This run uses the IHP SG13G2 PDK with a modified .lib file. The gates' delay, capacitance and power values were changed, so the results differ from those of the original IHP SG13G2. The other PDK files (.lef, .gds, wire RC) are unchanged.

**src/rtl/cal_uart_rx.sv**
```systemverilog
// UART 8N1 receiver plus 5-byte calibration packet decoder:
// SYNC, addr, data_hi, data_lo, xor checksum -> single-cycle register write strobe.
module cal_uart_rx #(
   parameter int unsigned CLK_DIV   = 12,
   parameter int unsigned TIMEOUT   = 12000,
   parameter logic [7:0]  SYNC_BYTE = 8'hA5
) (
   input  logic        clk_12mhz,
   input  logic        rst,
   input  logic        rx_i,
   output logic        byte_valid,
   output logic [7:0]  byte_data,
   output logic        frame_err,
   output logic        cal_we,
   output logic [2:0]  cal_addr,
   output logic [15:0] cal_data,
   output logic        pkt_err
);

   localparam int unsigned CNT_W = $clog2(CLK_DIV);
   localparam int unsigned TO_W  = $clog2(TIMEOUT + 1);

   typedef enum logic [2:0] {B_IDLE, B_START, B_DATA, B_STOP, B_BREAK} bit_state_t;
   typedef enum logic [2:0] {P_SYNC, P_ADDR, P_DHI, P_DLO, P_CSUM} pkt_state_t;

   logic [1:0]       sync;
   logic             rx;
   bit_state_t       bstate, bstate_n;
   logic [CNT_W-1:0] bcnt, bcnt_n;
   logic [2:0]       bidx, bidx_n;
   logic [7:0]       shift, shift_n;
   logic             valid_n, ferr_n;
   logic [7:0]       data_n;

   pkt_state_t       pstate, pstate_n;
   logic [2:0]       addr_q, addr_n;
   logic [7:0]       dhi, dhi_n, dlo, dlo_n;
   logic [TO_W-1:0]  tcnt, tcnt_n;
   logic             we_n, perr_n;
   logic [2:0]       cal_addr_n;
   logic [15:0]      cal_data_n;

   assign rx = sync[1];

   // State and registered outputs
   always_ff @(posedge clk_12mhz or posedge rst) begin
      if (rst) begin
         sync       <= 2'b11;
         bstate     <= B_IDLE;
         bcnt       <= '0;
         bidx       <= '0;
         shift      <= '0;
         byte_valid <= 1'b0;
         byte_data  <= '0;
         frame_err  <= 1'b0;
         pstate     <= P_SYNC;
         addr_q     <= '0;
         dhi        <= '0;
         dlo        <= '0;
         tcnt       <= '0;
         cal_we     <= 1'b0;
         cal_addr   <= '0;
         cal_data   <= '0;
         pkt_err    <= 1'b0;
      end else begin
         sync       <= {sync[0], rx_i};
         bstate     <= bstate_n;
         bcnt       <= bcnt_n;
         bidx       <= bidx_n;
         shift      <= shift_n;
         byte_valid <= valid_n;
         byte_data  <= data_n;
         frame_err  <= ferr_n;
         pstate     <= pstate_n;
         addr_q     <= addr_n;
         dhi        <= dhi_n;
         dlo        <= dlo_n;
         tcnt       <= tcnt_n;
         cal_we     <= we_n;
         cal_addr   <= cal_addr_n;
         cal_data   <= cal_data_n;
         pkt_err    <= perr_n;
      end
   end

   // Bit-level deserialiser; samples mid-bit, leaves STOP mid stop bit for back-to-back frames
   always_comb begin
      bstate_n = bstate;
      bcnt_n   = bcnt;
      bidx_n   = bidx;
      shift_n  = shift;
      valid_n  = 1'b0;
      ferr_n   = 1'b0;
      data_n   = byte_data;
      case (bstate)
         B_IDLE: begin
            if (!rx) begin
               bstate_n = B_START;
               bcnt_n   = CNT_W'(CLK_DIV / 2 - 1);
            end
         end
         B_START: begin
            if (bcnt != '0) begin
               bcnt_n = bcnt - 1'b1;
            end else if (!rx) begin
               bstate_n = B_DATA;
               bidx_n   = '0;
               bcnt_n   = CNT_W'(CLK_DIV - 1);
            end else begin
               bstate_n = B_IDLE;
            end
         end
         B_DATA: begin
            if (bcnt != '0) begin
               bcnt_n = bcnt - 1'b1;
            end else begin
               shift_n = {rx, shift[7:1]};
               bcnt_n  = CNT_W'(CLK_DIV - 1);
               bidx_n  = bidx + 3'd1;
               if (bidx == 3'd7) bstate_n = B_STOP;
            end
         end
         B_STOP: begin
            if (bcnt != '0) begin
               bcnt_n = bcnt - 1'b1;
            end else if (rx) begin
               valid_n  = 1'b1;
               data_n   = shift;
               bstate_n = B_IDLE;
            end else begin
               ferr_n   = 1'b1;
               bstate_n = B_BREAK;
            end
         end
         B_BREAK: begin
            // A held-low line must return high before a new start bit is accepted
            if (rx) bstate_n = B_IDLE;
         end
         default: bstate_n = B_IDLE;
      endcase
   end

   // Packet decoder with inter-byte timeout
   always_comb begin
      pstate_n   = pstate;
      addr_n     = addr_q;
      dhi_n      = dhi;
      dlo_n      = dlo;
      tcnt_n     = '0;
      we_n       = 1'b0;
      perr_n     = 1'b0;
      cal_addr_n = cal_addr;
      cal_data_n = cal_data;
      if (pstate == P_SYNC) begin
         if (byte_valid && byte_data == SYNC_BYTE) pstate_n = P_ADDR;
      end else if (frame_err) begin
         pstate_n = P_SYNC;
      end else if (byte_valid) begin
         case (pstate)
            P_ADDR: begin
               if (byte_data[7:3] == 5'd0) begin
                  addr_n   = byte_data[2:0];
                  pstate_n = P_DHI;
               end else begin
                  perr_n   = 1'b1;
                  pstate_n = P_SYNC;
               end
            end
            P_DHI: begin
               dhi_n    = byte_data;
               pstate_n = P_DLO;
            end
            P_DLO: begin
               dlo_n    = byte_data;
               pstate_n = P_CSUM;
            end
            P_CSUM: begin
               if (byte_data == ({5'd0, addr_q} ^ dhi ^ dlo)) begin
                  we_n       = 1'b1;
                  cal_addr_n = addr_q;
                  cal_data_n = {dhi, dlo};
               end else begin
                  perr_n = 1'b1;
               end
               pstate_n = P_SYNC;
            end
            default: pstate_n = P_SYNC;
         endcase
      end else if (tcnt == TO_W'(TIMEOUT - 1)) begin
         perr_n   = 1'b1;
         pstate_n = P_SYNC;
      end else begin
         tcnt_n = tcnt + 1'b1;
      end
   end

endmodule

```
**config.mk**
```make
export PLATFORM = ihp-sg13g2
export DESIGN_NAME = cal_uart_rx
export DESIGN_NICKNAME = d
export VERILOG_FILES = /design/src/rtl/cal_uart_rx.sv
export SDC_FILE = /design/constraint.sdc
export NUM_CORES = 1
export LEC_CHECK = 0
export BUFFER_PORTS_ARGS = -buffer_cell sg13g2_buf_2
export CAP_MARGIN = 20
export CELL_PAD_IN_SITES_DETAIL_PLACEMENT = 1
export CELL_PAD_IN_SITES_GLOBAL_PLACEMENT = 2
export CORE_MARGIN = 30
export CORE_UTILIZATION = 47
export CTS_BUF_LIST = sg13g2_buf_4 sg13g2_buf_8
export CTS_CLUSTER_SIZE = 5
export DETAILED_ROUTE_END_ITERATION = 6
export GPL_TIMING_DRIVEN = 0
export LIB_FILES = /design/modified/sg13g2_stdcell_typ_1p20V_25C.lib
export MAX_ROUTING_LAYER = Metal4
export PLACE_DENSITY_LB_ADDON = 0.12
export SYNTH_ARGS = -nofsm -noshare
export SYNTH_HDL_FRONTEND = slang
export SYNTH_SLANG_ARGS = --single-unit
```
**constraint.sdc**
```tcl
create_clock -name clk_12mhz -period 2 [get_ports clk_12mhz]
set_clock_uncertainty 0.1 [all_clocks]
set_input_delay 0.2 -clock clk_12mhz [delete_from_list [all_inputs] [get_ports clk_12mhz]]
set_output_delay 0.2 -clock clk_12mhz [all_outputs]
set_load 0.005 [all_outputs]
```
**ihp-sg13g2_excerpts/config.mk**
```make
# Excerpt of ihp-sg13g2/config.mk
# A value set with ?= is a default, which the design's own settings replace.
export DONT_USE_CELLS += \
sg13g2_lgcp_1 \
sg13g2_sighold \
sg13g2_slgcp_1 \
sg13g2_dfrbp_2
export CORE_MARGIN ?= 17.5
export PLACE_DENSITY ?= 0.65
export MIN_ROUTING_LAYER    ?= Metal2
export MAX_ROUTING_LAYER    ?= Metal5
```
**ihp-sg13g2_excerpts/tech.lef**
```lef
# Excerpt of ihp-sg13g2/lef/sg13g2_tech.lef
LAYER Metal2
  TYPE ROUTING ;
  DIRECTION VERTICAL ;
  PITCH 0.48 ;
  WIDTH 0.20 ;
END Metal2
LAYER Metal3
  TYPE ROUTING ;
  DIRECTION HORIZONTAL ;
  PITCH 0.42 ;
  WIDTH 0.20 ;
END Metal3
LAYER Metal4
  TYPE ROUTING ;
  DIRECTION VERTICAL ;
  PITCH 0.48 ;
  WIDTH 0.20 ;
END Metal4
LAYER Metal5
  TYPE ROUTING ;
  DIRECTION HORIZONTAL ;
  PITCH 0.42 ;
  WIDTH 0.20 ;
END Metal5
# Excerpt of ihp-sg13g2/lef/sg13g2_stdcell.lef
SITE CoreSite
  CLASS CORE ;
  SIZE 0.48 BY 3.78 ;
END CoreSite
```
**ihp-sg13g2_excerpts/setRC.tcl**
```tcl
# Excerpt of ihp-sg13g2/setRC.tcl
# Resistance in kohm and capacitance in pF, per um of wire. Final timing uses extracted values instead.
set_layer_rc -layer Metal2 -resistance 2.53519E-03 -capacitance 1.69121E-04
set_layer_rc -layer Metal3 -resistance 1.54329E-03 -capacitance 1.82832E-04
set_layer_rc -layer Metal4 -resistance 6.31424E-04 -capacitance 1.66454E-04
set_layer_rc -layer Metal5 -resistance 6.84051E-04 -capacitance 8.57431E-05
set_wire_rc -signal -resistance 2.07259E-03 -capacitance 1.73072E-04
set_wire_rc -clock -resistance 2.48603E-03 -capacitance 1.44812E-04
```
**ihp-sg13g2_excerpts/modified/cells.lib**
```liberty
/* Modified .lib (not the original IHP SG13G2 values) */
/* An excerpt, not the whole library; the values are the modified ones that the flow read. Cells:
   for some kinds of gate, the type with the most total area after synthesis of the first run. It
   also covers part of the worst setup path after layout of the first run. Some of that path's arcs
   have their delay table, with only the index points near the path's slews and loads. Where several
   tables fit an arc's edges, the slowest sets its delay; tables that set no delay on this path are
   left out. The other tables are samples, cut to their first index points. Everything else is left
   out. */
/* /design/modified/sg13g2_stdcell_typ_1p20V_25C.lib (modified) */
library (sg13g2_stdcell_typ_1p20V_25C) {
  delay_model : table_lookup;
  capacitive_load_unit (1,pf);
  leakage_power_unit : "1pW";
  time_unit : "1ns";
  voltage_unit : "1V";
  input_threshold_pct_fall : 50;
  input_threshold_pct_rise : 50;
  nom_voltage : 1.2;
  output_threshold_pct_fall : 50;
  output_threshold_pct_rise : 50;
  slew_lower_threshold_pct_fall : 20;
  slew_lower_threshold_pct_rise : 20;
  slew_upper_threshold_pct_fall : 80;
  slew_upper_threshold_pct_rise : 80;
  power_lut_template (POWER_7x7ds1) {
    variable_1 : input_transition_time;
    variable_2 : total_output_net_capacitance;
  }
  lu_table_template (TIMING_DELAY_7x7ds1) {
    variable_1 : input_net_transition;
    variable_2 : total_output_net_capacitance;
  }
  power_lut_template (passive_POWER_7x1ds1) {
    variable_1 : input_transition_time;
  }
  cell (sg13g2_a21oi_1) {
    area : 9.072;
    cell_leakage_power : 125.925;
    pin (Y) {
      direction : "output";
      function : "!((A1*A2)+B1)";
      max_capacitance : 0.3;
      timing () {
        related_pin : "A1";
        timing_sense : negative_unate;
        timing_type : combinational;
        cell_rise (TIMING_DELAY_7x7ds1) {
          index_1 ("0.0186, 0.0966");
          index_2 ("0.001, 0.0234, 0.039");
          values ( \
            "0.0426883, 0.16262, 0.24455", \
            "0.0661095, 0.192157, 0.274473" \
          );
        }
      }
    }
    pin (A1) {
      direction : "input";
      capacitance : 0.00204947;
      rise_capacitance : 0.00203043;
      fall_capacitance : 0.00206851;
    }
    pin (A2) {
      direction : "input";
      capacitance : 0.00207365;
      rise_capacitance : 0.00210516;
      fall_capacitance : 0.00204215;
    }
    pin (B1) {
      direction : "input";
      capacitance : 0.00195724;
      rise_capacitance : 0.00200518;
      fall_capacitance : 0.0019093;
    }
  }
  cell (sg13g2_and4_1) {
    area : 14.5152;
    cell_leakage_power : 164.062;
    pin (X) {
      direction : "output";
      function : "(A*B*C*D)";
      max_capacitance : 0.3;
      timing () {
        related_pin : "A";
        timing_sense : positive_unate;
        timing_type : combinational;
        cell_rise (TIMING_DELAY_7x7ds1) {
          index_1 ("0.0186, 0.0966, 0.174");
          index_2 ("0.001, 0.0234, 0.039");
          values ( \
            "0.109232, 0.188784, 0.232529", \
            "0.138106, 0.218316, 0.261984", \
            "0.161688, 0.242779, 0.286738" \
          );
        }
      }
    }
    pin (A) {
      direction : "input";
      capacitance : 0.00222758;
      rise_capacitance : 0.00221502;
      fall_capacitance : 0.00224015;
    }
    pin (B) {
      direction : "input";
      capacitance : 0.00234604;
      rise_capacitance : 0.00237844;
      fall_capacitance : 0.00231363;
    }
    pin (C) {
      direction : "input";
      capacitance : 0.00234172;
      rise_capacitance : 0.00238287;
      fall_capacitance : 0.00230057;
    }
    pin (D) {
      direction : "input";
      capacitance : 0.0023492;
      rise_capacitance : 0.00239923;
      fall_capacitance : 0.00229916;
    }
  }
  cell (sg13g2_buf_1) {
    area : 7.2576;
    pin (X) {
      direction : "output";
      function : "A";
      max_capacitance : 0.3;
      timing () {
        related_pin : "A";
        timing_sense : positive_unate;
        timing_type : combinational;
        cell_fall (TIMING_DELAY_7x7ds1) {
          index_1 ("0.0186, 0.0966");
          index_2 ("0.039, 0.0648");
          values ( \
            "0.109936, 0.154129", \
            "0.136355, 0.180584" \
          );
        }
      }
    }
    pin (A) {
      direction : "input";
      capacitance : 0.00187861;
      rise_capacitance : 0.00190297;
      fall_capacitance : 0.00185426;
    }
  }
  cell (sg13g2_buf_2) {
    area : 9.072;
    cell_leakage_power : 210.592;
    pin (X) {
      direction : "output";
      function : "A";
      max_capacitance : 0.6;
    }
    pin (A) {
      direction : "input";
      capacitance : 0.00217399;
      rise_capacitance : 0.00221029;
      fall_capacitance : 0.00213768;
    }
  }
  cell (sg13g2_dfrbpq_1) {
    area : 48.9888;
    cell_leakage_power : 290.994;
    pin (Q) {
      direction : "output";
      function : "IQ";
      max_capacitance : 0.3;
      timing () {
        related_pin : "CLK";
        timing_sense : non_unate;
        timing_type : rising_edge;
        cell_rise (TIMING_DELAY_7x7ds1) {
          index_1 ("0.0186, 0.0966");
          index_2 ("0.0234, 0.039");
          values ( \
            "0.245927, 0.294008", \
            "0.288269, 0.336479" \
          );
        }
      }
    }
    pin (CLK) {
      direction : "input";
      capacitance : 0.00193878;
      rise_capacitance : 0.00207854;
      fall_capacitance : 0.00177571;
      internal_power () {
        rise_power (passive_POWER_7x1ds1) {
          index_1 ("0.0186, 0.0966");
          values ( \
            "0.0144713, 0.0139653" \
          );
        }
      }
    }
    pin (D) {
      direction : "input";
      capacitance : 0.000993734;
      rise_capacitance : 0.000986671;
      fall_capacitance : 0.0010008;
    }
    pin (RESET_B) {
      direction : "input";
      capacitance : 0.00356066;
      rise_capacitance : 0.00356761;
      fall_capacitance : 0.00355487;
    }
    ff (IQ,IQN) {
      clear : "RESET_B'";
      clocked_on : "CLK";
      next_state : "D";
    }
  }
  cell (sg13g2_inv_1) {
    area : 5.4432;
    cell_leakage_power : 35.9118;
    pin (Y) {
      direction : "output";
      function : "!(A)";
      max_capacitance : 0.3;
      timing () {
        related_pin : "A";
        timing_sense : negative_unate;
        timing_type : combinational;
        cell_rise (TIMING_DELAY_7x7ds1) {
          index_1 ("0.0186, 0.0966, 0.174");
          index_2 ("0.001, 0.0234");
          values ( \
            "0.0121332, 0.0500892", \
            "0.0235017, 0.0751536", \
            "0.029181, 0.0950077" \
          );
        }
      }
    }
    pin (A) {
      direction : "input";
      capacitance : 0.00266673;
      rise_capacitance : 0.00271486;
      fall_capacitance : 0.00261861;
    }
  }
  cell (sg13g2_mux2_1) {
    area : 18.144;
    cell_leakage_power : 177.364;
    pin (X) {
      direction : "output";
      function : "(!S*A0)+(S*A1)";
      max_capacitance : 0.3;
      timing () {
        related_pin : "S";
        timing_sense : negative_unate;
        timing_type : combinational;
        when : "(A0 * !A1)";
        cell_rise (TIMING_DELAY_7x7ds1) {
          index_1 ("0.0186, 0.0966, 0.174");
          index_2 ("0.001, 0.0234");
          values ( \
            "0.124807, 0.199588", \
            "0.160772, 0.235666", \
            "0.183139, 0.258004" \
          );
        }
      }
      internal_power () {
        related_pin : "S";
        rise_power (POWER_7x7ds1) {
          index_1 ("0.0186, 0.0966, 0.174");
          index_2 ("0.001, 0.0234, 0.039");
          values ( \
            "0.0115275, 0.0120109, 0.0120458", \
            "0.0114115, 0.0118703, 0.0119445", \
            "0.0113719, 0.0117408, 0.011819" \
          );
        }
      }
    }
    pin (A0) {
      direction : "input";
      capacitance : 0.00214102;
      rise_capacitance : 0.00217372;
      fall_capacitance : 0.00210832;
    }
    pin (A1) {
      direction : "input";
      capacitance : 0.00222115;
      rise_capacitance : 0.00225371;
      fall_capacitance : 0.00218859;
    }
    pin (S) {
      direction : "input";
      capacitance : 0.00388874;
      rise_capacitance : 0.00392437;
      fall_capacitance : 0.0038531;
    }
  }
  cell (sg13g2_nand2_1) {
    area : 7.2576;
    cell_leakage_power : 64.9965;
    pin (Y) {
      direction : "output";
      function : "!(A*B)";
      max_capacitance : 0.3;
    }
    pin (A) {
      direction : "input";
      capacitance : 0.00251076;
      rise_capacitance : 0.00254705;
      fall_capacitance : 0.00247447;
    }
    pin (B) {
      direction : "input";
      capacitance : 0.00259096;
      rise_capacitance : 0.00269355;
      fall_capacitance : 0.00248837;
    }
  }
  cell (sg13g2_nand4_1) {
    area : 10.8864;
    pin (Y) {
      direction : "output";
      function : "!(A*B*C*D)";
      max_capacitance : 0.3;
      timing () {
        related_pin : "B";
        timing_sense : negative_unate;
        timing_type : combinational;
        cell_fall (TIMING_DELAY_7x7ds1) {
          index_1 ("0.0186, 0.0966, 0.174");
          index_2 ("0.001, 0.0234");
          values ( \
            "0.0633886, 0.221786", \
            "0.086423, 0.25029", \
            "0.102827, 0.27732" \
          );
        }
      }
    }
    pin (A) {
      direction : "input";
      capacitance : 0.0024978;
      rise_capacitance : 0.00252515;
      fall_capacitance : 0.00247043;
    }
    pin (B) {
      direction : "input";
      capacitance : 0.002619;
      rise_capacitance : 0.00270307;
      fall_capacitance : 0.00253491;
    }
    pin (C) {
      direction : "input";
      capacitance : 0.00263529;
      rise_capacitance : 0.00273043;
      fall_capacitance : 0.00254016;
    }
    pin (D) {
      direction : "input";
      capacitance : 0.00260943;
      rise_capacitance : 0.0027155;
      fall_capacitance : 0.00250336;
    }
  }
  cell (sg13g2_nor2_1) {
    area : 7.2576;
    cell_leakage_power : 77.1189;
    pin (Y) {
      direction : "output";
      function : "!(A+B)";
      max_capacitance : 0.3;
    }
    pin (A) {
      direction : "input";
      capacitance : 0.00252376;
      rise_capacitance : 0.00250011;
      fall_capacitance : 0.00254742;
    }
    pin (B) {
      direction : "input";
      capacitance : 0.00242282;
      rise_capacitance : 0.002484;
      fall_capacitance : 0.00236163;
    }
  }
  cell (sg13g2_nor4_2) {
    area : 21.7728;
    pin (Y) {
      direction : "output";
      function : "!(A+B+C+D)";
      max_capacitance : 0.6;
      timing () {
        related_pin : "A";
        timing_sense : negative_unate;
        timing_type : combinational;
        cell_rise (TIMING_DELAY_7x7ds1) {
          index_1 ("0.0186, 0.0966");
          index_2 ("0.001, 0.0468, 0.078");
          values ( \
            "0.084515, 0.293447, 0.433575", \
            "0.103862, 0.313211, 0.453843" \
          );
        }
      }
    }
    pin (A) {
      direction : "input";
      capacitance : 0.00477987;
      rise_capacitance : 0.00472465;
      fall_capacitance : 0.00483508;
    }
    pin (B) {
      direction : "input";
      capacitance : 0.00474524;
      rise_capacitance : 0.00473084;
      fall_capacitance : 0.00475963;
    }
    pin (C) {
      direction : "input";
      capacitance : 0.00470781;
      rise_capacitance : 0.00473112;
      fall_capacitance : 0.0046845;
    }
    pin (D) {
      direction : "input";
      capacitance : 0.0045932;
      rise_capacitance : 0.0047465;
      fall_capacitance : 0.00443989;
    }
  }
  cell (sg13g2_o21ai_1) {
    area : 9.072;
    cell_leakage_power : 146.902;
    pin (Y) {
      direction : "output";
      function : "!((A1+A2)*B1)";
      max_capacitance : 0.3;
      timing () {
        related_pin : "A1";
        timing_sense : negative_unate;
        timing_type : combinational;
        cell_rise (TIMING_DELAY_7x7ds1) {
          index_1 ("0.0186, 0.0966");
          index_2 ("0.001, 0.0234, 0.039");
          values ( \
            "0.0541416, 0.181138, 0.268097", \
            "0.0772321, 0.207386, 0.294574" \
          );
        }
      }
    }
    pin (A1) {
      direction : "input";
      capacitance : 0.00259609;
      rise_capacitance : 0.00266742;
      fall_capacitance : 0.00252477;
    }
    pin (A2) {
      direction : "input";
      capacitance : 0.00257226;
      rise_capacitance : 0.00271621;
      fall_capacitance : 0.00242832;
    }
    pin (B1) {
      direction : "input";
      capacitance : 0.00247142;
      rise_capacitance : 0.00254071;
      fall_capacitance : 0.00240212;
    }
  }
  cell (sg13g2_or3_1) {
    area : 12.7008;
    cell_leakage_power : 112.169;
    pin (X) {
      direction : "output";
      function : "(A+B+C)";
      max_capacitance : 0.3;
      timing () {
        related_pin : "A";
        timing_sense : positive_unate;
        timing_type : combinational;
        cell_rise (TIMING_DELAY_7x7ds1) {
          index_1 ("0.0186, 0.0966, 0.174");
          index_2 ("0.001, 0.0234");
          values ( \
            "0.0535818, 0.109724", \
            "0.0875169, 0.143986", \
            "0.110588, 0.167964" \
          );
        }
      }
    }
    pin (A) {
      direction : "input";
      capacitance : 0.00179002;
      rise_capacitance : 0.00179732;
      fall_capacitance : 0.00178273;
    }
    pin (B) {
      direction : "input";
      capacitance : 0.00174406;
      rise_capacitance : 0.00176942;
      fall_capacitance : 0.00171871;
    }
    pin (C) {
      direction : "input";
      capacitance : 0.00165813;
      rise_capacitance : 0.00172458;
      fall_capacitance : 0.00159168;
    }
  }
  cell (sg13g2_xnor2_1) {
    area : 14.5152;
    cell_leakage_power : 223.982;
    pin (Y) {
      direction : "output";
      function : "!(A^B)";
      max_capacitance : 0.3;
      internal_power () {
        related_pin : "B";
        rise_power (POWER_7x7ds1) {
          index_1 ("0.0186, 0.0966");
          index_2 ("0.001, 0.0234");
          values ( \
            "0.0124888, 0.0124369", \
            "0.0119594, 0.0122069" \
          );
        }
      }
    }
    pin (A) {
      direction : "input";
      capacitance : 0.00444121;
      rise_capacitance : 0.00446743;
      fall_capacitance : 0.00441499;
    }
    pin (B) {
      direction : "input";
      capacitance : 0.00401976;
      rise_capacitance : 0.00403659;
      fall_capacitance : 0.00400294;
    }
  }
  cell (sg13g2_xor2_1) {
    area : 14.5152;
    pin (X) {
      direction : "output";
      function : "(A^B)";
      max_capacitance : 0.3;
      timing () {
        related_pin : "B";
        timing_sense : positive_unate;
        timing_type : combinational;
        when : "!A";
        cell_rise (TIMING_DELAY_7x7ds1) {
          index_1 ("0.0966, 0.174, 0.3294");
          index_2 ("0.001, 0.0234");
          values ( \
            "0.0828173, 0.184732", \
            "0.099425, 0.201399", \
            "0.123945, 0.22617" \
          );
        }
      }
    }
    pin (A) {
      direction : "input";
      capacitance : 0.00453876;
      rise_capacitance : 0.00459278;
      fall_capacitance : 0.00448474;
    }
    pin (B) {
      direction : "input";
      capacitance : 0.00405713;
      rise_capacitance : 0.00412125;
      fall_capacitance : 0.00399302;
    }
  }
}
```
(results with the modified .lib)
# Cells and area after synthesis of the first run, for the excerpt's cell types
[synth_cells_by_type] lib_cell="dfrbpq_1" count=87 area_um2=4262.0
[synth_cells_by_type] lib_cell="mux2_1" count=54 area_um2=979.8
[synth_cells_by_type] lib_cell="xnor2_1" count=21 area_um2=304.8
[synth_cells_by_type] lib_cell="nor2_1" count=27 area_um2=196.0
[synth_cells_by_type] lib_cell="xor2_1" count=11 area_um2=159.7
[synth_cells_by_type] lib_cell="o21ai_1" count=13 area_um2=117.9
[synth_cells_by_type] lib_cell="nand2_1" count=12 area_um2=87.1
[synth_cells_by_type] lib_cell="a21oi_1" count=8 area_um2=72.6
[synth_cells_by_type] lib_cell="inv_1" count=12 area_um2=65.3
[synth_cells_by_type] lib_cell="nor4_2" count=3 area_um2=65.3
[synth_cells_by_type] lib_cell="and4_1" count=4 area_um2=58.1
[synth_cells_by_type] lib_cell="nand4_1" count=5 area_um2=54.4
[synth_cells_by_type] lib_cell="buf_2" count=4 area_um2=36.3
[synth_cells_by_type] lib_cell="buf_1" count=4 area_um2=29.0
[synth_cells_by_type] lib_cell="or3_1" count=2 area_um2=25.4
[synth_cells_by_type] lib_cell="other types (13)" count=50 area_um2=504.2
[synth_cells_by_type] lib_cell="total" count=317 area_um2=7017.9

# Slew, load and delay along the final worst setup path of the first run
# Loads are pin plus wire capacitance. Wire resistance can move a delay away from a plain table lookup.
[layout_launch] kind="reg2reg" launch_clock_arrival_ns=0.2263
[layout_path_arcs] lib_cell="dfrbpq_1" pins="CLK->Q" edges="rise->rise" wire_delay_in_ns=0.0000 in_slew_ns=0.0221 output_load_pF=0.0307 arc_delay_ns=0.2702 out_arrival_ns=0.4965
[layout_path_arcs] lib_cell="xor2_1" pins="B->X" edges="rise->rise" wire_delay_in_ns=0.0003 in_slew_ns=0.1444 output_load_pF=0.0080 arc_delay_ns=0.1251 out_arrival_ns=0.6219
[layout_path_arcs] lib_cell="xnor2_1" pins="A->Y" edges="rise->fall" wire_delay_in_ns=0.0001 in_slew_ns=0.0729 output_load_pF=0.0107 arc_delay_ns=0.0873 out_arrival_ns=0.7092
[layout_path_arcs] lib_cell="nor4_2" pins="A->Y" edges="fall->rise" wire_delay_in_ns=0.0002 in_slew_ns=0.0641 output_load_pF=0.0117 arc_delay_ns=0.1447 out_arrival_ns=0.8541
[layout_path_arcs] lib_cell="nand4_1" pins="B->Y" edges="rise->fall" wire_delay_in_ns=0.0003 in_slew_ns=0.1184 output_load_pF=0.0088 arc_delay_ns=0.1492 out_arrival_ns=1.0035
[layout_path_arcs] lib_cell="buf_4" pins="A->X" edges="fall->fall" wire_delay_in_ns=0.0001 in_slew_ns=0.1204 output_load_pF=0.0178 arc_delay_ns=0.0918 out_arrival_ns=1.0955
[layout_path_arcs] lib_cell="buf_1" pins="A->X" edges="fall->fall" wire_delay_in_ns=0.0002 in_slew_ns=0.0241 output_load_pF=0.0624 arc_delay_ns=0.1510 out_arrival_ns=1.2467
[layout_path_arcs] lib_cell="mux2_1" pins="S->X" edges="fall->rise" wire_delay_in_ns=0.0011 in_slew_ns=0.1515 output_load_pF=0.0051 arc_delay_ns=0.1904 out_arrival_ns=1.4381
[layout_path_end] t_arrival_ns=1.4382 required_ns=1.9949 setup_slack_ns=0.5568

(results with the modified .lib)
==> results of run 1 <==
[path summary, 6_finish.rpt]
check / depth (start not counted) / slack (ns) / from / endpoint
max: 7 / 0.56 / byte_data[2] / cal_data[15]
min: 0 / 0.11 / sync[0] / sync[1]
max reg2reg: 7 / 0.56 / byte_data[2] / cal_data[15]
min reg2reg: 0 / 0.11 / sync[0] / sync[1]
max in group asynchronous: 5 / 1.28 / rst / bstate[1]
min in group asynchronous: 4 / 0.24 / rst / pstate[0]
[flip-flops by register name (all words and copies together) (netlist names), 4 cells and up]
name and count:
dlo 8, bcnt 4, cal_data 16, tcnt 14, shift 8, dhi 8, byte_data 8
[per-layer routing]
layer,track usage,part of all wire,routed length (microns),vias to the layer above
Metal1,-,-,-,1335
Metal2,0.126,0.55,6570,1187
Metal3,0.0816,0.44,5230,15
Metal4,0,0.012,140,0
Metal5,-,0,0,-
[cell usage after synthesis, types with 5 or more instances]
cell,n,area share
nor3_1,10,0.013
and2_1,6,0.0078
nand3_1,5,0.0065
xor2_1,11,0.023
xnor2_1,21,0.043
a21oi_1,8,0.010
nor2_1,27,0.028
nand4_1,5,0.0078
nand2_1,12,0.012
dfrbpq_1,87,0.61
mux2_1,54,0.14
o21ai_1,13,0.017
a22oi_1,6,0.0093
nor2b_1,7,0.0090
inv_1,12,0.0093
[metrics by stage]
stage               hold slack [ns]  utilization  power [mW]  cell area (sq um)  std cells
floorplan                     0.103            -        3.62               7020        317
global placement              0.105        0.496        3.70               7320        350
detailed placement            0.106        0.509        3.73               7510        376
CTS                           0.114        0.540        4.99               7960        403
global route                  0.117        0.540        5.09               7960        403
finish                        0.112        0.540        4.95               7960        403
[layout by cell type, fill, tap and decap left out, drive strengths merged, types with 2 or more instances in the layout]
cell / count
nor2b: 7
xnor2: 21
and4: 4
a21o: 4
dfrbpq: 87
nand2b: 3
nor4: 5
xor2: 11
o21ai: 13
nor2: 27
buf: 86
and2: 6
nor3: 10
inv: 21
a21oi: 8
nand4: 5
nand2: 13
or3: 2
a22oi: 6
or2: 2
mux2: 54
nand3: 5
[logic make-up after synthesis]
logic type                share of synthesized area
and+or+nand+nor                               0.120
AOI/OAI and AO/OA                            0.0437
muxes                                         0.140
xor gates and xnor gates                     0.0662
DFF                                           0.607
buffers and inverters                        0.0228
[worst max-delay path, delay by kind of cell (launching register included)]
kind,cells,cell delay [ns]
and+or+nand+nor,2,0.29
xor gates and xnor gates,2,0.22
DFF,1,0.27
buffers and inverters,2,0.24
muxes,1,0.19
[area by class of cell]
cell class                      count  area, sq um
Sequential cell                    87         4260
Inverter                           12         65.3
Fill cell                         901         6780
Multi-Input combinational cell    208         2600
Timing Repair Buffer               60          504
Clock inverter                      9         49.0
Buffer                             10         94.3
Clock buffer                       17          392
[what timing repair did]
item | in CTS | in global routing
setup endpoints to repair | 0 | 0
hold buffers | 1 | 0
endpoints found under the hold margin | 1 | 0
[power by group]
group | switching, mW | internal, mW
Sequential | 0.0628 | 3.28
Combinational | 0.152 | 0.207
Clock | 0.369 | 0.879
Total | 0.584 | 4.37
==> results.toml, run 1 <==
[status]
outcome = "finished, violations left"
violations = "fanout limit"

[run]
max-cap-violations = 0

[cells_and_area]
area_growth_pct = 13.5
drive_gt1_frac = 0.149
num_antenna_cells = 0
finalNetCount = 399

[timing]
drv_fanout = 1
final_hold_viol_count = 0
worst_slack_ns = 0.557
setup_viol = 0
fin_crit_ns = 1.44
fin_crit_sh = 0.722
slew_headroom = 0.920
fmax_ghz = 0.693
tns_ns = 0
rsz0062_at_grt = "false"
worst_slew_pin_slew_ns = 0.200
final_max_slew_viol_count = 0

[critical_path]
path_max_fanout = 8
worstPathArrival_ns = 1.44
cp_slowest_cell = "dfrbpq_1"
critPathKind = "register to register"
cp-end-kind = "register"
required_ns = 1.99
start_kind = "register"
worstPathCellList = "xor2_1 -> xnor2_1 -> nor4_2 -> nand4_1 -> buf_4 -> buf_1 -> mux2_1"
max_stage_delay_ns = 0.27

[placed_design]
dp_slack_ns = 0.555
numPortBuffers = 33
dp_hpwl_microns = 8930
gp_congestion = 0.597

[routing]
vias = 2537
vias_per_cell = 6.30
antenna_left = 0
wl_per_cell_microns = 29.6
drt_drc_violations_left = 0
drt_iter0_markers = 85
first_pass_iters = 4
wl_microns = 11900

[global_routing]
grt_antenna_before_repair = 0
grt_usage = 0.0701
grt_max_degree = 17
gr-total-overflow = 0
grt_pass1_wl_microns = 19300
grt_pass1_vias = 2861

[synth]
ys_warn_count = 1
ys_seq_area_frac = 0.607
synth.distinct_cells = 28
syn-instance-count = 317
synth_ff_type = "dfrbpq_1"
syn_nets = 320
syn_area_sq_um = 7020
ys_ff_latch = 87
syn_avg_cell_area_sq_um = 22.1

[power_and_ir_drop]
leakage_nw = 379
power.density_nw_per_um2 = 622
ir_drop_mv = 6.38

[floorplan]
chipWidth_microns = 182
rows = 32
dieArea_sq_um = 33200
core_area_sq_um = 14700
ios = 34
die_y_microns = 182
nWellTaps = 0
initial_utilization = 0.476

[clock_tree]
insertion_delay_ns = 0.23
cts_tree = "built"
htreeDepth = 4
postCtsSetupRepairBufs = 0
cts.path.max_buffers = 2
clockRootBuffer = "buf_4"
clkTransAtPathRegs_ns = 0.02
cts_made_buffers = 17
cts.sinks = 87
post_cts_resized = 0

[hold_path]
holdCritPathClass = "register to register"
Power figures use the tool's default switching activity.
==> run 2, diff against run 1 <==
- CORE_UTILIZATION: 47 -> 44
- clock period: 2 -> 1.5 ns (I/O delays scaled with it)
(results with the modified .lib)
==> results.toml, run 2 (synthesis gave the netlist of run 1 again) <==
[global_routing]
grt-busiest-layer = "Metal2"
grt_use_metal3 = 0.0774
gr-total-overflow = 0
grt_antenna_before_repair = 0
grt_util_metal4 = 0
grt_pass1_wl_microns = 18700
grtUsagemetal2 = 0.118
grt_max_degree = 17
grt_pass1_vias = 2803
grt_usage = 0.0661

[cells_and_area]
regMostFlops = "cal_data"
finalNetCount = 398
stdcell_count = 402
largest_reg_flops = 16
area_growth_pct = 13.4
drive_gt1_frac = 0.154
final_common_cell = "dfrbpq_1"
reg_top3 = "cal_data (16), tcnt (14)"
mostFrequentLayoutCells = "dfrbpq_1, mux2_1, buf_2"
num_antenna_cells = 0

[critical_path]
required_ns = 1.50
cp-end-kind = "register"
r2r_end = "cal_data[6]"
reg2reg_depth = 7
crit_family = "flip-flops"
path_buf_inv = 2
cp_slowest_cell = "dfrbpq_1"
crit-reg2reg-launch = "byte_data[1]"
path_max_fanout = 8
max_stage_delay_ns = 0.28
r2r_slack_ns = 0.13
critPathKind = "register to register"
start_kind = "register"
worstPathArrival_ns = 1.37
worstPathCellList = "xor2_1 -> xnor2_1 -> nor4_2 -> nand4_1 -> buf_4 -> buf_1 -> mux2_1"

[power_and_ir_drop]
leakage_nw = 431
ir_drop_mv = 8.65
power.density_nw_per_um2 = 829
power_mw = 6.60

[routing]
wl_microns = 11700
metal4_length_microns = 0
metal3_length_microns = 5360
drt_drc_violations_left = 0
vias_per_cell = 6.11
first_pass_iters = 4
drt_iter0_markers = 61
vias = 2458
wl_metal2_microns = 6340
antenna_left = 0
wl_per_cell_microns = 29.1

[floorplan]
core_area_sq_um = 15700
initial_utilization = 0.447
die_y_microns = 186
rows = 33
chipWidth_microns = 186
nWellTaps = 0
ios = 34
dieArea_sq_um = 34700

[timing]
slew_headroom = 0.919
fin_crit_sh = 0.913
fmax_ghz = 0.731
worst_slew_pin_slew_ns = 0.204
final_hold_viol_count = 0
rsz0062_at_grt = "false"
final_max_slew_viol_count = 0
fin_crit_ns = 1.37
drv_fanout = 1
setup_viol = 0
tns_ns = 0

[clock_tree]
insertion_delay_ns = 0.23
clockRootBuffer = "buf_4"
cts.path.max_buffers = 2
cts_tree = "built"
clkTransAtPathRegs_ns = 0.02
htreeDepth = 4
cts.sinks = 87
cts_made_buffers = 17

[hold_path]
hold_path.startpoint = "sync[0]"
holdCritPathClass = "register to register"
holdPathStages = 0
min_to = "sync[1]"

[placed_design]
dp.cells = 375
numPortBuffers = 33
dp_hpwl_microns = 8680
gp_congestion = 0.584

[run]
max-cap-violations = 0

[status]
outcome = "finished, violations left"
violations = "fanout limit"
run 2: cell types whose count changed in the layout (fill, tap and decap cells not counted):
cell / previous run / this run
buf_1: 30 / 28
buf_2: 37 / 38
dfrbpq_1: 87 / 86
dfrbpq_2: 0 / 1
run 2: report_power, final:
group / internal (mW) / total [mW] / switching (mW)
clock network: 1.17 / 1.66 / 0.488
registers: 4.38 / 4.46 / 0.0869
logic: 0.275 / 0.478 / 0.203
total: 5.82 / 6.60 / 0.778
run 2: worst max path at each step:
| stage | startpoint | to | slack [ns] | depth (start not counted) |
|---|---|---|---|---|
| 6_report | byte_data[1] | cal_data[6] | 0.13 | 7 |
| 5_1_grt | byte_data[1] | cal_data[6] | 0.01 | 7 |
| 2_1_floorplan | rst | addr_q[0] | 0.39 | 1 |
| 3_3_place_gp | rst | cal_data[14] | -0.05 | 2 |
| 3_5_place_dp | byte_data[2] | cal_data[12] | 0.05 | 7 |
| 4_1_cts | byte_data[2] | cal_data[14] | 0.04 | 7 |
run 2: what timing repair did:
action                     in CTS  in global routing
hold buffers                    1                  0
resized for setup               0                  2
setup endpoints to repair       0                 15
setup buffers                   0                  0
hold endpoints to repair        1                  0
run 2: worst register-to-register path, stage delays in order (launching register included):
cell and delay [ns]:
dfrbpq_1 0.28, xor2_1 0.12, xnor2_1 0.07, nor4_2 0.12, nand4_1 0.14, buf_4 0.09
buf_1 0.14, mux2_1 0.18
run 2: stage by stage:
stage                util  hold WS [ns]  area [sq um]  setup WS [ns]
floorplan               -        0.0961          7020          0.388
detailed placement  0.478         0.106          7500         0.0541
global placement    0.466         0.105          7320        -0.0544
CTS                 0.507         0.114          7960         0.0392
finish              0.507         0.114          7960          0.131
global route        0.507         0.119          7960         0.0139
run 2: layer usage:
layer / vias up / share of wire
Metal5: - / 0
Metal3: 0 / 0.46
Metal2: 1126 / 0.54
Metal1: 1332 / -
Metal4: 0 / 0
run 2: cell type report:
| cell class | count | area, sq um |
|---|---|---|
| Inverter | 12 | 65.3 |
| Clock inverter | 9 | 49.0 |
| Timing Repair Buffer | 59 | 499 |
| Buffer | 10 | 94.3 |
| Clock buffer | 17 | 392 |
| Fill cell | 987 | 7730 |
| Multi-Input combinational cell | 208 | 2600 |
| Sequential cell | 87 | 4260 |
==> run 3, diff against run 2 <==
- CORE_UTILIZATION: 44 -> 40
- clock period: 1.5 -> 1.15 ns (I/O delays scaled with it)
(results with the modified .lib)
==> results.toml, run 3 (synthesis gave the netlist of run 1 again) <==
[status]
outcome = "finished, violations left"
violations = "fanout limit, setup timing"

[cells_and_area]
num_antenna_cells = 0
drive_gt1_frac = 0.221
final_core_util = 0.496
reg_top3 = "cal_data (16), tcnt (14)"
fill_cells = 1074
mostFrequentLayoutCells = "dfrbpq_1, mux2_1, buf_1"
area_growth_pct = 20.0
regMostFlops = "cal_data"
largest_reg_flops = 16
finalNetCount = 431
final_common_cell = "dfrbpq_1"

[power_and_ir_drop]
p_int_mw = 7.70
power.density_nw_per_um2 = 1040
power_frac_comb = 0.086
switching_share = 0.122
power_mw = 8.77
pwr-share-seq = 0.665
p_clk_frac = 0.249
leakage_nw = 484
ir_drop_mv = 6.61
p_switching_mw = 1.07

[critical_path]
cp-end-kind = "register"
path_buf_inv = 2
worstPathArrival_ns = 1.19
endpoint = "cal_data[6]"
max_stage_delay_ns = 0.20
crit-reg2reg-launch = "byte_data[3]"
reg2reg_depth = 7
crit_family = "simple AND/OR/NAND/NOR gates"
worstSetupStartpoint = "byte_data[3]"
path_max_fanout = 8
worstPathCellList = "xnor2_1 -> xnor2_1 -> nor4_2 -> nand4_1 -> buf_4 -> buf_16 -> mux2_1"
critPathKind = "register to register"
cp_slowest_cell = "dfrbpq_2"
start_kind = "register"
r2r_slack_ns = -0.04
r2r_end = "cal_data[6]"
required_ns = 1.15
path_depth = 7
cpMostUsedCell = "xnor2_1"

[routing]
drt_drc_violations_left = 0
wl_per_cell_microns = 29.3
drt_iter0_markers = 97
vias_per_cell = 5.97
antenna_left = 0
first_pass_iters = 4
vias = 2595
wl_metal2_microns = 7170
metal4_length_microns = 13
wl_microns = 12700
metal3_length_microns = 5550

[clock_tree]
cts_made_buffers = 17
cts_tree = "built"
insertion_delay_ns = 0.23
cts.path.max_buffers = 2
clkTransAtPathRegs_ns = 0.02
htreeDepth = 4
cts.sinks = 87
clockRootBuffer = "buf_4"

[global_routing]
grt_pass1_wl_microns = 19700
grt_pass1_vias = 2829
gr-total-overflow = 0
grt_usage = 0.0669
grt_max_degree = 17
grt_antenna_before_repair = 0

[placed_design]
numPortBuffers = 33
dp_hpwl_microns = 9120
gp_congestion = 0.589
dp_slack_ns = -0.299

[floorplan]
ios = 34
initial_utilization = 0.414
die_y_microns = 192
nWellTaps = 0
dieArea_sq_um = 37000
chipWidth_microns = 192
core_area_sq_um = 17000
rows = 34

[timing]
setup_viol = 19
rsz0062_at_grt = "true"
fin_crit_sh = 1.03
worst_slew_pin_slew_ns = 0.179
slew_headroom = 0.929
fmax_ghz = 0.843
tns_ns = -0.530
final_max_slew_viol_count = 0
final_hold_viol_count = 0
drv_fanout = 1
fin_crit_ns = 1.19
worst_slack_ns = -0.0363

[run]
max-cap-violations = 0

[hold_path]
holdCritPathClass = "primary input to async pin"
run 3: changes by cell type in the layout (fill, tap and decap cells not counted), sizes merged:
cell  previous run  this run
buf             85       118
run 3: routing by layer:
layer | part of all wire | vias up | track usage
Metal1 | - | 1412 | -
Metal3 | 0.44 | 6 | 0.0757
Metal4 | 0.0010 | 0 | 0
Metal2 | 0.56 | 1177 | 0.122
Metal5 | 0 | - | -
run 3: cell type report:
| cell class | instances | area (sq um) | share of cell area |
|---|---|---|---|
| inverter | 12 | 65.3 | 0.00776 |
| timing repair buffer | 93 | 900 | 0.107 |
| multi-input combinational | 208 | 2620 | 0.311 |
| clock buffer | 17 | 392 | 0.0465 |
| buffer | 9 | 102 | 0.0121 |
| sequential | 87 | 4300 | 0.510 |
| clock inverter | 9 | 49.0 | 0.00582 |
run 3: stage by stage:
step	hold WS [ns]	cell area [sq um]	cells
after global placement	0.103	7320	350
after detailed placement	0.105	7500	375
after floorplan	0.0611	7020	317
final	0.0886	8420	435
after global routing	0.0936	8420	435
after CTS	0.0889	8250	419
run 3: power by group through the flow:
stage / Clock (mW) / Sequential [mW] / Combinational [mW]
global route: 2.34 / 5.85 / 0.820
CTS: 2.23 / 5.83 / 0.667
global placement: 0 / 5.86 / 0.577
floorplan: 0 / 5.82 / 0.470
finish: 2.18 / 5.83 / 0.752
detailed placement: 0 / 5.86 / 0.623
run 3: worst min path at each step:
stage	slack, ns	cells after the start	endpoint	startpoint
after global routing	0.09	3	tcnt[9]	rst
after global placement	0.10	2	sync[0]	rx_i
after detailed placement	0.10	2	sync[0]	rx_i
final	0.09	3	tcnt[9]	rst
after floorplan	0.06	1	sync[0]	rx_i
after CTS	0.09	3	tcnt[9]	rst
run 3: tightest hold or removal path: cells and delay by family:
family	cells	cell delay, ns
buffers and inverters	3	0.16
run 3: timing repair:
item                                    in CTS  in global routing
endpoints found under the hold margin        1                  0
pin swaps                                    8                 10
endpoints found under the setup margin      52                 52
hold buffers                                 1                  0
setup buffers                               17                 17
resized for setup                           35                 13
